File: config.mk
export PLATFORM = ihp-sg13g2
export DESIGN_NAME = conv_result_buffer_flat
export DESIGN_NICKNAME = d
export VERILOG_FILES = /design/src/rtl/conv_result_buffer_if.sv /design/src/rtl/conv_result_buffer.sv /design/src/flat_wrapper.sv
export SDC_FILE = /design/constraint.sdc
export NUM_CORES = 1
export LEC_CHECK = 0
export ABC_AREA = 1
export BUFFER_PORTS_ARGS = -buffer_cell sg13g2_buf_2
export CAP_MARGIN = 5
export CORE_MARGIN = 22
export CORE_UTILIZATION = 65
export CTS_CLUSTER_DIAMETER = 40
export DETAILED_ROUTE_END_ITERATION = 8
export PLACE_DENSITY = 0.87
export RECOVER_POWER = 50
export SKIP_CTS_REPAIR_TIMING = 1
export SYNTH_ARGS = -nofsm -noshare
export SYNTH_HDL_FRONTEND = slang
export SYNTH_SLANG_ARGS = --single-unit
File: constraint.sdc
create_clock -name clk -period 3.06 [get_ports clk]
set_input_delay 0.306 -clock clk [delete_from_list [all_inputs] [get_ports clk]]
set_output_delay 0.306 -clock clk [all_outputs]
set_load 0.01 [all_outputs]
File: src/rtl/conv_result_buffer_if.sv
// rtl/conv_result_buffer_if.sv - Z-write and result-stream bundle for conv_result_buffer
//
// Purpose: groups the convolution processor Z-write port, control strobes
// and the result readout stream into one bundle.
// Ports:
//   writeZ_i/memZaddr_i/dataZ_i : write strobe, address, data from the processor
//   done_i / clr_i              : end-of-convolution pulse, overflow flag clear
//   data_o/valid_o/ready_i/last_o/idx_o : result stream
//   busy_o/drained_o/ovf_o      : status
// Modports: slave = buffer side, master = processor/host side.

interface conv_result_buffer_if #(
  parameter int DATA_WIDTH = 16,
  parameter int ADDR_WIDTH = 6
) ();
  logic                  writeZ_i;
  logic [ADDR_WIDTH-1:0] memZaddr_i;
  logic [DATA_WIDTH-1:0] dataZ_i;
  logic                  done_i;
  logic                  clr_i;
  logic [DATA_WIDTH-1:0] data_o;
  logic                  valid_o;
  logic                  ready_i;
  logic                  last_o;
  logic [ADDR_WIDTH-1:0] idx_o;
  logic                  busy_o;
  logic                  drained_o;
  logic                  ovf_o;

  modport slave (
    input  writeZ_i, memZaddr_i, dataZ_i, done_i, clr_i, ready_i,
    output data_o, valid_o, last_o, idx_o, busy_o, drained_o, ovf_o
  );

  modport master (
    output writeZ_i, memZaddr_i, dataZ_i, done_i, clr_i, ready_i,
    input  data_o, valid_o, last_o, idx_o, busy_o, drained_o, ovf_o
  );
endinterface

File: src/rtl/conv_result_buffer.sv
// rtl/conv_result_buffer.sv - captures Z-memory writes and streams them out on done
//
// Purpose: stands in for the passive Z RAM. Every in-range write is stored;
// on done_i the captured vector (addresses 0 .. highest written) is streamed
// in address order over a valid/ready interface.
// Ports:
//   clk : system clock, rising edge
//   rst : asynchronous active-high reset
//   bus : conv_result_buffer_if.slave (Z-write port, stream, status)

module conv_result_buffer #(
  parameter int DATA_WIDTH = 16,
  parameter int ADDR_WIDTH = 6,
  parameter int DEPTH      = 64
) (
  input  logic                   clk,
  input  logic                   rst,
  conv_result_buffer_if.slave    bus
);

  localparam int IW = (DEPTH > 1) ? $clog2(DEPTH) : 1;
  localparam logic [ADDR_WIDTH:0]   DEPTH_C = (ADDR_WIDTH+1)'(DEPTH);
  localparam logic [ADDR_WIDTH:0]   CNT_ONE = (ADDR_WIDTH+1)'(1);
  localparam logic [ADDR_WIDTH-1:0] PTR_ONE = ADDR_WIDTH'(1);

  typedef enum logic [1:0] {
    S_IDLE    = 2'd0,
    S_CAPTURE = 2'd1,
    S_DRAIN   = 2'd2
  } state_t;

  state_t                  r_state;
  state_t                  w_next_state;
  logic [ADDR_WIDTH:0]     r_count;
  logic [ADDR_WIDTH-1:0]   r_rd_ptr;
  logic                    r_drained;
  logic                    r_ovf;
  logic [DATA_WIDTH-1:0]   r_mem [DEPTH];

  logic                    w_in_range;
  logic                    w_wr_ok;
  logic                    w_drop;
  logic [ADDR_WIDTH:0]     w_addr_p1;
  logic                    w_at_last;
  logic                    w_valid;
  logic                    w_last;
  logic                    w_busy;
  logic                    w_xfer;

  assign w_in_range = ({1'b0, bus.memZaddr_i} < DEPTH_C);
  assign w_addr_p1  = {1'b0, bus.memZaddr_i} + CNT_ONE;
  // Writes are only accepted while not draining, so the stream never
  // observes a partially updated vector.
  assign w_wr_ok    = bus.writeZ_i && w_in_range && (r_state != S_DRAIN);
  assign w_drop     = bus.writeZ_i && (!w_in_range || (r_state == S_DRAIN));
  assign w_at_last  = ({1'b0, r_rd_ptr} == (r_count - CNT_ONE));
  assign w_xfer     = w_valid && bus.ready_i;

  always_ff @(posedge clk or posedge rst) begin
    if (rst) begin
      r_state <= S_IDLE;
    end else begin
      r_state <= w_next_state;
    end
  end

  always_comb begin
    w_next_state = r_state;
    w_valid      = 1'b0;
    w_last       = 1'b0;
    w_busy       = 1'b1;
    case (r_state)
      S_IDLE: begin
        w_busy = 1'b0;
        // done_i with nothing captured is ignored here.
        if (w_wr_ok) begin
          w_next_state = S_CAPTURE;
        end
      end
      S_CAPTURE: begin
        if (bus.done_i) begin
          w_next_state = S_DRAIN;
        end
      end
      S_DRAIN: begin
        w_valid = 1'b1;
        w_last  = w_at_last;
        if (bus.ready_i && w_at_last) begin
          w_next_state = S_IDLE;
        end
      end
      default: begin
        w_next_state = S_IDLE;
      end
    endcase
  end

  always_ff @(posedge clk or posedge rst) begin
    if (rst) begin
      r_count   <= '0;
      r_rd_ptr  <= '0;
      r_drained <= 1'b0;
      r_ovf     <= 1'b0;
    end else begin
      r_drained <= w_xfer && w_last;

      // A drop in the same cycle as clr_i keeps the flag set.
      if (w_drop) begin
        r_ovf <= 1'b1;
      end else if (bus.clr_i) begin
        r_ovf <= 1'b0;
      end

      if (w_xfer && w_last) begin
        r_count <= '0;
      end else if (w_wr_ok && (w_addr_p1 > r_count)) begin
        r_count <= w_addr_p1;
      end

      if (w_xfer) begin
        r_rd_ptr <= w_last ? '0 : (r_rd_ptr + PTR_ONE);
      end else if ((r_state == S_CAPTURE) && bus.done_i) begin
        r_rd_ptr <= '0;
      end
    end
  end

  // Storage is deliberately not reset; entries are only read below r_count.
  always_ff @(posedge clk) begin
    if (w_wr_ok) begin
      r_mem[bus.memZaddr_i[IW-1:0]] <= bus.dataZ_i;
    end
  end

  assign bus.data_o    = r_mem[r_rd_ptr[IW-1:0]];
  assign bus.valid_o   = w_valid;
  assign bus.last_o    = w_last;
  assign bus.idx_o     = r_rd_ptr;
  assign bus.busy_o    = w_busy;
  assign bus.drained_o = r_drained;
  assign bus.ovf_o     = r_ovf;

endmodule

File: src/flat_wrapper.sv
// flat-port wrapper written by rule: the top's interface ports become plain ports
module conv_result_buffer_flat 
#(
  parameter int DATA_WIDTH = 16,
  parameter int ADDR_WIDTH = 6,
  parameter int DEPTH      = 64
)
  (clk, rst, bus_writeZ_i, bus_memZaddr_i, bus_dataZ_i, bus_done_i, bus_clr_i, bus_ready_i, bus_data_o, bus_valid_o, bus_last_o, bus_idx_o, bus_busy_o, bus_drained_o, bus_ovf_o);
  conv_result_buffer_if #(.DATA_WIDTH(DATA_WIDTH), .ADDR_WIDTH(ADDR_WIDTH)) bus_i ();
  input  logic clk;
  input  logic rst;
  input wire logic [$bits(bus_i.writeZ_i)-1:0] bus_writeZ_i;
  input wire logic [$bits(bus_i.memZaddr_i)-1:0] bus_memZaddr_i;
  input wire logic [$bits(bus_i.dataZ_i)-1:0] bus_dataZ_i;
  input wire logic [$bits(bus_i.done_i)-1:0] bus_done_i;
  input wire logic [$bits(bus_i.clr_i)-1:0] bus_clr_i;
  input wire logic [$bits(bus_i.ready_i)-1:0] bus_ready_i;
  output wire logic [$bits(bus_i.data_o)-1:0] bus_data_o;
  output wire logic [$bits(bus_i.valid_o)-1:0] bus_valid_o;
  output wire logic [$bits(bus_i.last_o)-1:0] bus_last_o;
  output wire logic [$bits(bus_i.idx_o)-1:0] bus_idx_o;
  output wire logic [$bits(bus_i.busy_o)-1:0] bus_busy_o;
  output wire logic [$bits(bus_i.drained_o)-1:0] bus_drained_o;
  output wire logic [$bits(bus_i.ovf_o)-1:0] bus_ovf_o;
  assign bus_i.writeZ_i = bus_writeZ_i;
  assign bus_i.memZaddr_i = bus_memZaddr_i;
  assign bus_i.dataZ_i = bus_dataZ_i;
  assign bus_i.done_i = bus_done_i;
  assign bus_i.clr_i = bus_clr_i;
  assign bus_i.ready_i = bus_ready_i;
  assign bus_data_o = bus_i.data_o;
  assign bus_valid_o = bus_i.valid_o;
  assign bus_last_o = bus_i.last_o;
  assign bus_idx_o = bus_i.idx_o;
  assign bus_busy_o = bus_i.busy_o;
  assign bus_drained_o = bus_i.drained_o;
  assign bus_ovf_o = bus_i.ovf_o;
  conv_result_buffer #(.DATA_WIDTH(DATA_WIDTH), .ADDR_WIDTH(ADDR_WIDTH), .DEPTH(DEPTH)) u_core (.clk(clk), .rst(rst), .bus(bus_i));
endmodule
; ---- Yosys cells after proc, flatten, opt, wreduce, memory -nomap -nowiden
; Memories as Yosys holds them, arrays and structs flattened.
; Cells that the tools add are included.
[totals]
register_bits = 17
latchBits = 0
mem_bits_rw = 1024
romBits = 0
inputBits = 28
memories = 1
[mem_list]
columns = name, words, word_bits, rd, rd_clocked_by_memory_dff, write_ports, line
row1 = u_core.r_mem, 64, 16, 1, 0, 1, conv_result_buffer.sv:38  ; logic [DATA_WIDTH-1:0] r_mem [DEPTH];
[classes]
add_sub_neg = 3
multipliers = 0
n_div = 0
magnitude_cmp = 1
eq_ne = 7
n_shift = 0
muxes = 16
n_bitwise = 0
n_reduce_logical = 12
[op_table]
columns = operator, n
row1 = 2-to-1 mux 6 bit, 3
row2 = 2-to-1 mux 7 bit, 2
row3 = adder 6 x 1 -> 7 bit (second input constant), 1
row4 = == test 6 x 7 -> 1 bit, 1
row5 = greater-than comparator 7 bit, 1
row6 = logical AND 1 bit, 7
row7 = 2-to-1 mux 1 bit, 7
row8 = subtractor 7 x 1 -> 7 bit (second input constant), 1
row9 = adder 6 x 1 -> 6 bit (second input constant), 1
row10 = 2-to-1 mux 2 bit, 3
row11 = != test 2 bit (second input constant), 3
row12 = case mux 2 bit (3 select lines), 1
row13 = nonzero test 2 bit, 3
row14 = AND reduction 3 bit, 1
row15 = == test 2 x 1 -> 1 bit (second input constant), 1
row16 = == test 2 bit (second input constant), 1
row17 = logical NOT 2 bit, 1
row18 = != test 2 x 1 -> 1 bit (second input constant), 1

; ---- Logic depth before layout (Yosys ltp)
; Gate-level depths: netlist of run 1.
[logic_depth]
ltp_word = 5
mapped_depth = 14
depth_no_buf = 12

; ---- Worst setup path before layout of run 1
; Ideal clock, no wire load.
[synth_timing]
kind = register to output
from = reg u_core.r_rd_ptr[2] (netlist: u_core.bus.idx_o[2])
to = out bus_data_o[14]
arrival_ns = 1.184
required_time_ns = 2.754
setup_slack_ns = 1.570
stages_incl_launch_ff = 13
n_path_buf = 5
cell_sequence = dfrbpq_1 > buf_4 > inv_1 > buf_8 > buf_4 > buf_8 > buf_2 > o21ai_1 > nand4_1 > o21ai_1 > nand2_1 > nand3_1 > nand2_1
[synth_between]
elab_chain_len = 1
[synth_lines]
columns = element, line
row1 = "start, declared", conv_result_buffer.sv:35  ; logic [ADDR_WIDTH-1:0] r_rd_ptr;
row2 = "start signal, assigned", conv_result_buffer.sv:121  ; r_rd_ptr <= w_last ? '0 : (r_rd_ptr + PTR_ONE);
row3 = memory (64 x 16 bit), n/a
row4 = "end, declared", flat_wrapper.sv:18  ; output wire logic [$bits(bus_i.data_o)-1:0] bus_data_o;
; No other way between the ends.

; ---- Worst setup path in the final report of run 1
[layout_timing]
from = reg u_core.r_rd_ptr[2] (netlist: u_core.bus.idx_o[2])
to = out bus_data_o[4]
; The elaborated chain is that of the path after synthesis.

==> flow_summary.toml, run 1 <==
[run_status]
outcome = "finished, violations left"
violations = "max-fanout violations"

[finish]
finalNonFillerCells = 7422
syn_to_final_growth_pct = 21.2
layout-drive-gt1-share_pct = 6.64
antenna_cells = 0
utilization_pct = 79.5
fin_nets = 7321
stdcell_area_um2 = 112000

[placed_design]
dp_hpwl_um = 160000
post_dp_cell_area_um2 = 99500
gp_congestion = 0.510
io_buffers = 54
place_ws_ns = 0.350
post-place-cells = 7063

[clock_network]
clk_latency_ns = 0.44
h-tree-depth = 5
cts_buffers = 224
cts-root-buf = "buf_16"
cts_tree = "built"
clk_path_buf_depth = 4
cts.clk_slew.worst_paths_ns = 0.02
cts_sinks = 1041

[worst_hold_path]
min_from = "bus_clr_i"
hp-class = "input pin to flip-flop"

[timing]
fanout_violations = 1
hold_viol_final = 0
period_minus_slack_ns = 2.88
final.setup.worst_slack_ns = 0.177
period_share_pct = 94.2
fmax_ghz = 0.347
tightest_slew_ns = 0.821
finalSetupViolCount = 0
slew_viol_final = 0
clock_skew_ns = 0.0182
worst_slew_margin_rel_pct = 67.2

[global_routing]
antenna_found_initial = 0
grt_max_degree = 17
grt_overflow = 0
grt_pass1_vias = 46295
grt_pass1_wl_um = 362000
grt_usage_pct = 17.5

[logic_synthesis]
synth_top_area_share_pct = 55.1
synth_flop_cell = "dfrbpq_1"
yosys.area.top_type = "dfrbpq_1"
netlist_instances = 5767
synth-seq-cells = 1041
synth_area_leaders = "dfrbpq_1 55%, o21ai_1 13%, nand2_1 10%"
synth_area_um2 = 92600
yosys_warnings = 1
yosysUniqueCellTypes = 36
syn_area_per_cell_um2 = 16.1
ys_seq_area_share_pct = 55.1

[run]
max-cap-violations = 0

[power]
power_frac_comb_pct = 14.8
sw_frac_of_total_pct = 23.5
p_int_mw = 36.6
max-vdd-ir-drop_v = 0.0160
pwr-share-seq_pct = 47.2
p_leak_nw = 2780
clockPowerShare_pct = 38.0
p_per_area_nw_per_um2 = 427
p_sw_mw = 11.3

[critical_path]
cp-start-kind = "flip-flop"
cp_max_fo = 8
cp-end-kind = "output pin"
reg2reg_from = "u_core.r_state[1]"
worstSetupPathType = "flip-flop to output pin"
r2r_setup_slack_ns = 0.59
startpoint = "u_core.bus.idx_o[2]"
worstPathArrival_ns = 2.58
cp_data_required_time_ns = 2.75

[detailed_routing]
wirelength_um = 246000
ant_nets = 0
wl_per_cell_um = 33.2
drc = 0
drt-vias-per-instance = 6.75
drt-initial-drc-count = 5393
firstDrtPassIters = 5
vias = 50116

[die]
tap_cells = 0
die_y_um = 422
die_area_um2 = 178000
design.core.area_um2 = 141000
initial_utilization_pct = 65.6
rows = 99
die_w_um = 422
ios = 55
## final timing paths
path	endpoint	cells past startpoint
min	u_core.bus.ovf_o	3
max in group asynchronous	u_core.bus.idx_o[1]	4
min in group asynchronous	u_core.r_count[6]	2
max	bus_data_o[4]	14
min reg2reg	u_core.r_mem[31][12]	2
max reg2reg	u_core.r_mem[39][5]	10
## sequential cells by signal, summed over array words and instances (netlist names)
register              count
u_core.r_mem           1024
u_core.r_count            7
u_core.bus.idx_o          6
u_core.r_state            2
u_core.bus.drained_o      1
u_core.bus.ovf_o          1
## cell families (layout without fill, tap and decap cells)
family	Yosys count	in the layout	synth area share, %
DFF	1041	1041	55.1
buffers and inverters	952	1584	10.1
xor gates and xnor gates	7	7	0.110
other	1	1024	0.00783
and+or+nand+nor	1951	1951	16.6
AOI/OAI and AO/OA	1796	1796	17.8
muxes	19	19	0.372
## routing by layer
| layer | vias up | GRT usage (%) | wire length [µm] |
|---|---|---|---|
| Metal5 | - | 0.343 | 2640 |
| Metal4 | 218 | 3.71 | 36500 |
| Metal3 | 4682 | 25.9 | 102000 |
| Metal2 | 23127 | 41.8 | 106000 |
| Metal1 | 22089 | - | - |
## cell usage after synthesis (69+ instances only)
cell type and number:
nand2_1 1340, nor2_1 93, dfrbpq_1 1041, buf_4 291, inv_1 345, buf_2 115, nand2b_1 125, nand3_1 241
o21ai_1 1367, buf_1 155, a21oi_1 333, a22oi_1 82, nand4_1 69
## metrics by stage
step / power, mW / setup TNS, ns / hold slack, ns
floorplan: 26.6 / 0 / 0.265
global placement: 28.7 / 0 / 0.274
detailed placement: 29.0 / 0 / 0.279
CTS: 47.4 / -1.63 / 0.00802
global route: 49.0 / -0.0304 / 0.00808
finish: 47.9 / 0 / 0.0988
## placed cells by master, fill, tap and decap left out, types with 7 or more instances in the layout
| cell | instances |
|---|---|
| nand2_1 | 1335 |
| inv_1 | 376 |
| nor2_1 | 91 |
| nand3_1 | 241 |
| a21oi_1 | 333 |
| tiehi | 1024 |
| inv_2 | 31 |
| and2_1 | 7 |
| nor2b_2 | 7 |
| o21ai_1 | 1367 |
| dfrbpq_1 | 1040 |
| nand3b_1 | 9 |
| buf_8 | 47 |
| nand2_2 | 19 |
| buf_1 | 752 |
| nor2b_1 | 10 |
| inv_4 | 14 |
| mux2_1 | 19 |
| nor3_1 | 20 |
| a21o_1 | 7 |
| buf_2 | 108 |
| nand4_1 | 69 |
| a22oi_1 | 82 |
| nand2b_1 | 125 |
| buf_16 | 252 |
## final cells by class
cell class                      instances  area (µm²)
Tie cell                             1024        7430
Multi-Input combinational cell       3773       32300
Clock inverter                         71         510
Inverter                              350        1910
Timing Repair Buffer                  879        6850
Fill cell                            4797       29000
Clock buffer                          284       12200
Sequential cell                      1041       51000
## power groups by stage
stage	Clock (mW)	Sequential (mW)	Combinational (mW)
5_1_grt	18.7	22.7	7.63
3_5_place_dp	0	22.6	6.41
6_report	18.2	22.6	7.09
4_1_cts	18.1	22.5	6.77
3_3_place_gp	0	22.5	6.18
2_1_floorplan	0	22.3	4.34
## worst max-delay path, cell delays in order, from the launching register on
cell,delay (ns)
dfrbpq_2,0.27
buf_8,0.14
buf_2,0.14
buf_1,0.19
buf_2,0.17
a21oi_1,0.10
o21ai_1,0.13
nand4_1,0.24
nor2_1,0.12
nor2_1,0.07
nand2_1,0.12
nand2_1,0.08
nand2_1,0.07
nand2_1,0.17
buf_2,0.13
Note: power is estimated with default switching activity, not from simulation.
==> inputs of run 2 (changes only) <==
--- a/config.mk
+++ b/config.mk
@@ -8,11 +8,11 @@
 export ABC_AREA = 1
 export BUFFER_PORTS_ARGS = -buffer_cell sg13g2_buf_2
 export CAP_MARGIN = 5
-export CORE_MARGIN = 22
-export CORE_UTILIZATION = 65
+export CORE_UTILIZATION = 62
 export CTS_CLUSTER_DIAMETER = 40
 export DETAILED_ROUTE_END_ITERATION = 8
-export PLACE_DENSITY = 0.87
+export GPL_TIMING_DRIVEN = 0
+export PLACE_DENSITY = 0.83
 export RECOVER_POWER = 50
 export SKIP_CTS_REPAIR_TIMING = 1
 export SYNTH_ARGS = -nofsm -noshare
==> constraint.sdc (replaced) <==
create_clock -name clk -period 2.8 [get_ports clk]
set_input_delay 0.28 -clock clk [delete_from_list [all_inputs] [get_ports clk]]
set_output_delay 0.28 -clock clk [all_outputs]
set_load 0.01 [all_outputs]
==> run 2 against run 1 <==
  * The run ends with max-fanout violations, negative setup slack unresolved
  * Utilization rose by 4.3 points
  * Routed wire length increased by 82%
  * Critical path depth is 2 lower
  * Global-route usage is 11 points higher
  * Total power grew 27%
  * Combinational power grew 120%
  * Critical path type unchanged
==> flow_summary.toml, run 2 (synthesized netlist as in run 1, its figures left out) <==
[run_status]
outcome = "finished, violations left"
violations = "max-fanout violations, negative setup slack"

[detailed_routing]
wirelength_um = 448000
firstDrtPassIters = 9
ant_nets = 0
drt-initial-drc-count = 13018
drc = 0
drt-vias-per-instance = 8.08
wl_per_cell_um = 57.2
vias = 63210

[clock_network]
clk_latency_ns = 0.44
clk_path_buf_depth = 4
cts_buffers = 236
cts-root-buf = "buf_16"
cts.clk_slew.worst_paths_ns = 0.02
h-tree-depth = 5
cts_tree = "built"
cts_sinks = 1041

[timing]
worst_slew_margin_rel_pct = 61.7
tightest_slew_ns = 0.960
rsz0062_at_grt = "true"
hold_viol_final = 0
fanout_violations = 1
period_minus_slack_ns = 3.15
clock_skew_ns = 0.0111
slew_viol_final = 0
fmax_ghz = 0.317
final.setup.worst_slack_ns = -0.350
setup_tns_ns = -3.94
period_share_pct = 113
finalSetupViolCount = 37

[critical_path]
cp-end-kind = "output pin"
cp_max_fo = 8
cp-start-kind = "flip-flop"
reg2reg_from = "u_core.r_state[1]"
worstPathArrival_ns = 2.87
cp_data_required_time_ns = 2.52
rr_worst_depth = 15
r2r_setup_slack_ns = -0.12
worst_r2r_endpoint = "u_core.r_mem[1][13]"
worstSetupPathType = "flip-flop to output pin"

[worst_hold_path]
min_from = "bus_writeZ_i"
min_path_cells = 3
hp-class = "input pin to flip-flop"
hold_end = "u_core.r_state[0]"

[finish]
final.fill_count = 4459
regArea_um2 = 51000
layout-drive-gt1-share_pct = 13.8
fin_nets = 7710
utilization_pct = 83.8
largest_reg_flops = 1024
final_common_cell = "o21ai_1"
finalNonFillerCells = 7826
syn_to_final_growth_pct = 33.2
multiInputGateArea_um2 = 32600
layout_common_cells = "1,367 x o21ai_1, 1,314 x nand2_1, 1,038 x dfrbpq_1"

[power]
p_per_area_nw_per_um2 = 492
p_leak_nw = 2770
max-vdd-ir-drop_v = 0.0196

[die]
initial_utilization_pct = 62.9
die_area_um2 = 178000
design.core.area_um2 = 147000
die_y_um = 422
tap_cells = 0
die_w_um = 422
rows = 101
ios = 55

[placed_design]
dp_hpwl_um = 304000
post-place-cells = 7339
io_buffers = 49
gp_congestion = 0.713

[global_routing]
grt_overflow = 0
grt_max_degree = 17
grt_pass1_wl_um = 516000
grt_usage_pct = 28.1
grt_pass1_vias = 49808
antenna_found_initial = 2

[run]
max-cap-violations = 0
-- run 2: layer usage --
layer	global-route usage [%]	wire length (µm)
Metal2	52.1	136000
Metal3	42.5	158000
Metal4	15.1	116000
Metal5	4.41	37700
-- run 2: through the flow --
stage	setup slack [ns]	cell area, µm²	total power, mW	hold WS, ns
4_1_cts	-2.34	117000	55.0	-0.0205
3_5_place_dp	-1.76	104000	35.2	0.279
3_3_place_gp	-0.100	101000	33.8	0.275
6_report	-0.350	123000	60.7	0.0820
2_1_floorplan	1.34	100000	29.1	0.265
5_1_grt	-0.327	123000	60.3	0.0140
-- run 2: worst max path at each step --
stage | startpoint | end | slack [ns]
4_1_cts | u_core.bus.idx_o[0] | bus_data_o[14] | -2.34
6_report | u_core.bus.idx_o[3] | bus_data_o[11] | -0.35
2_1_floorplan | u_core.bus.idx_o[2] | bus_data_o[14] | 1.34
3_3_place_gp | u_core.bus.idx_o[2] | bus_data_o[1] | -0.10
3_5_place_dp | u_core.bus.idx_o[0] | bus_data_o[14] | -1.76
5_1_grt | u_core.bus.idx_o[0] | bus_data_o[6] | -0.33
-- run 2: where the power goes --
group	switching, mW	internal (mW)
Sequential	1.27	23.7
Clock	6.36	14.1
Combinational	10.1	5.26
Total	17.7	43.0
-- run 2: area by class of cell --
class / instances / share of cell area (%)
Sequential cell: 1041 / 41.3
Multi-Input combinational cell: 3773 / 26.4
Clock buffer: 283 / 9.87
Timing Repair Buffer: 656 / 7.24
Buffer: 600 / 6.96
Tie cell: 1024 / 6.02
Inverter: 350 / 1.57
Clock inverter: 98 / 0.572
Antenna cell: 1 / 0.00441
-- run 2: critical path, cell delays in order (launching register included) --
cell and delay [ns]:
dfrbpq_1 0.18, buf_2 0.10, buf_4 0.11, buf_2 0.16
buf_8 0.14, buf_8 0.12, buf_2 0.19, buf_2 0.31
nand3_1 0.25, nand3_1 0.11, a21oi_1 0.13, o21ai_1 0.43
buf_2 0.20
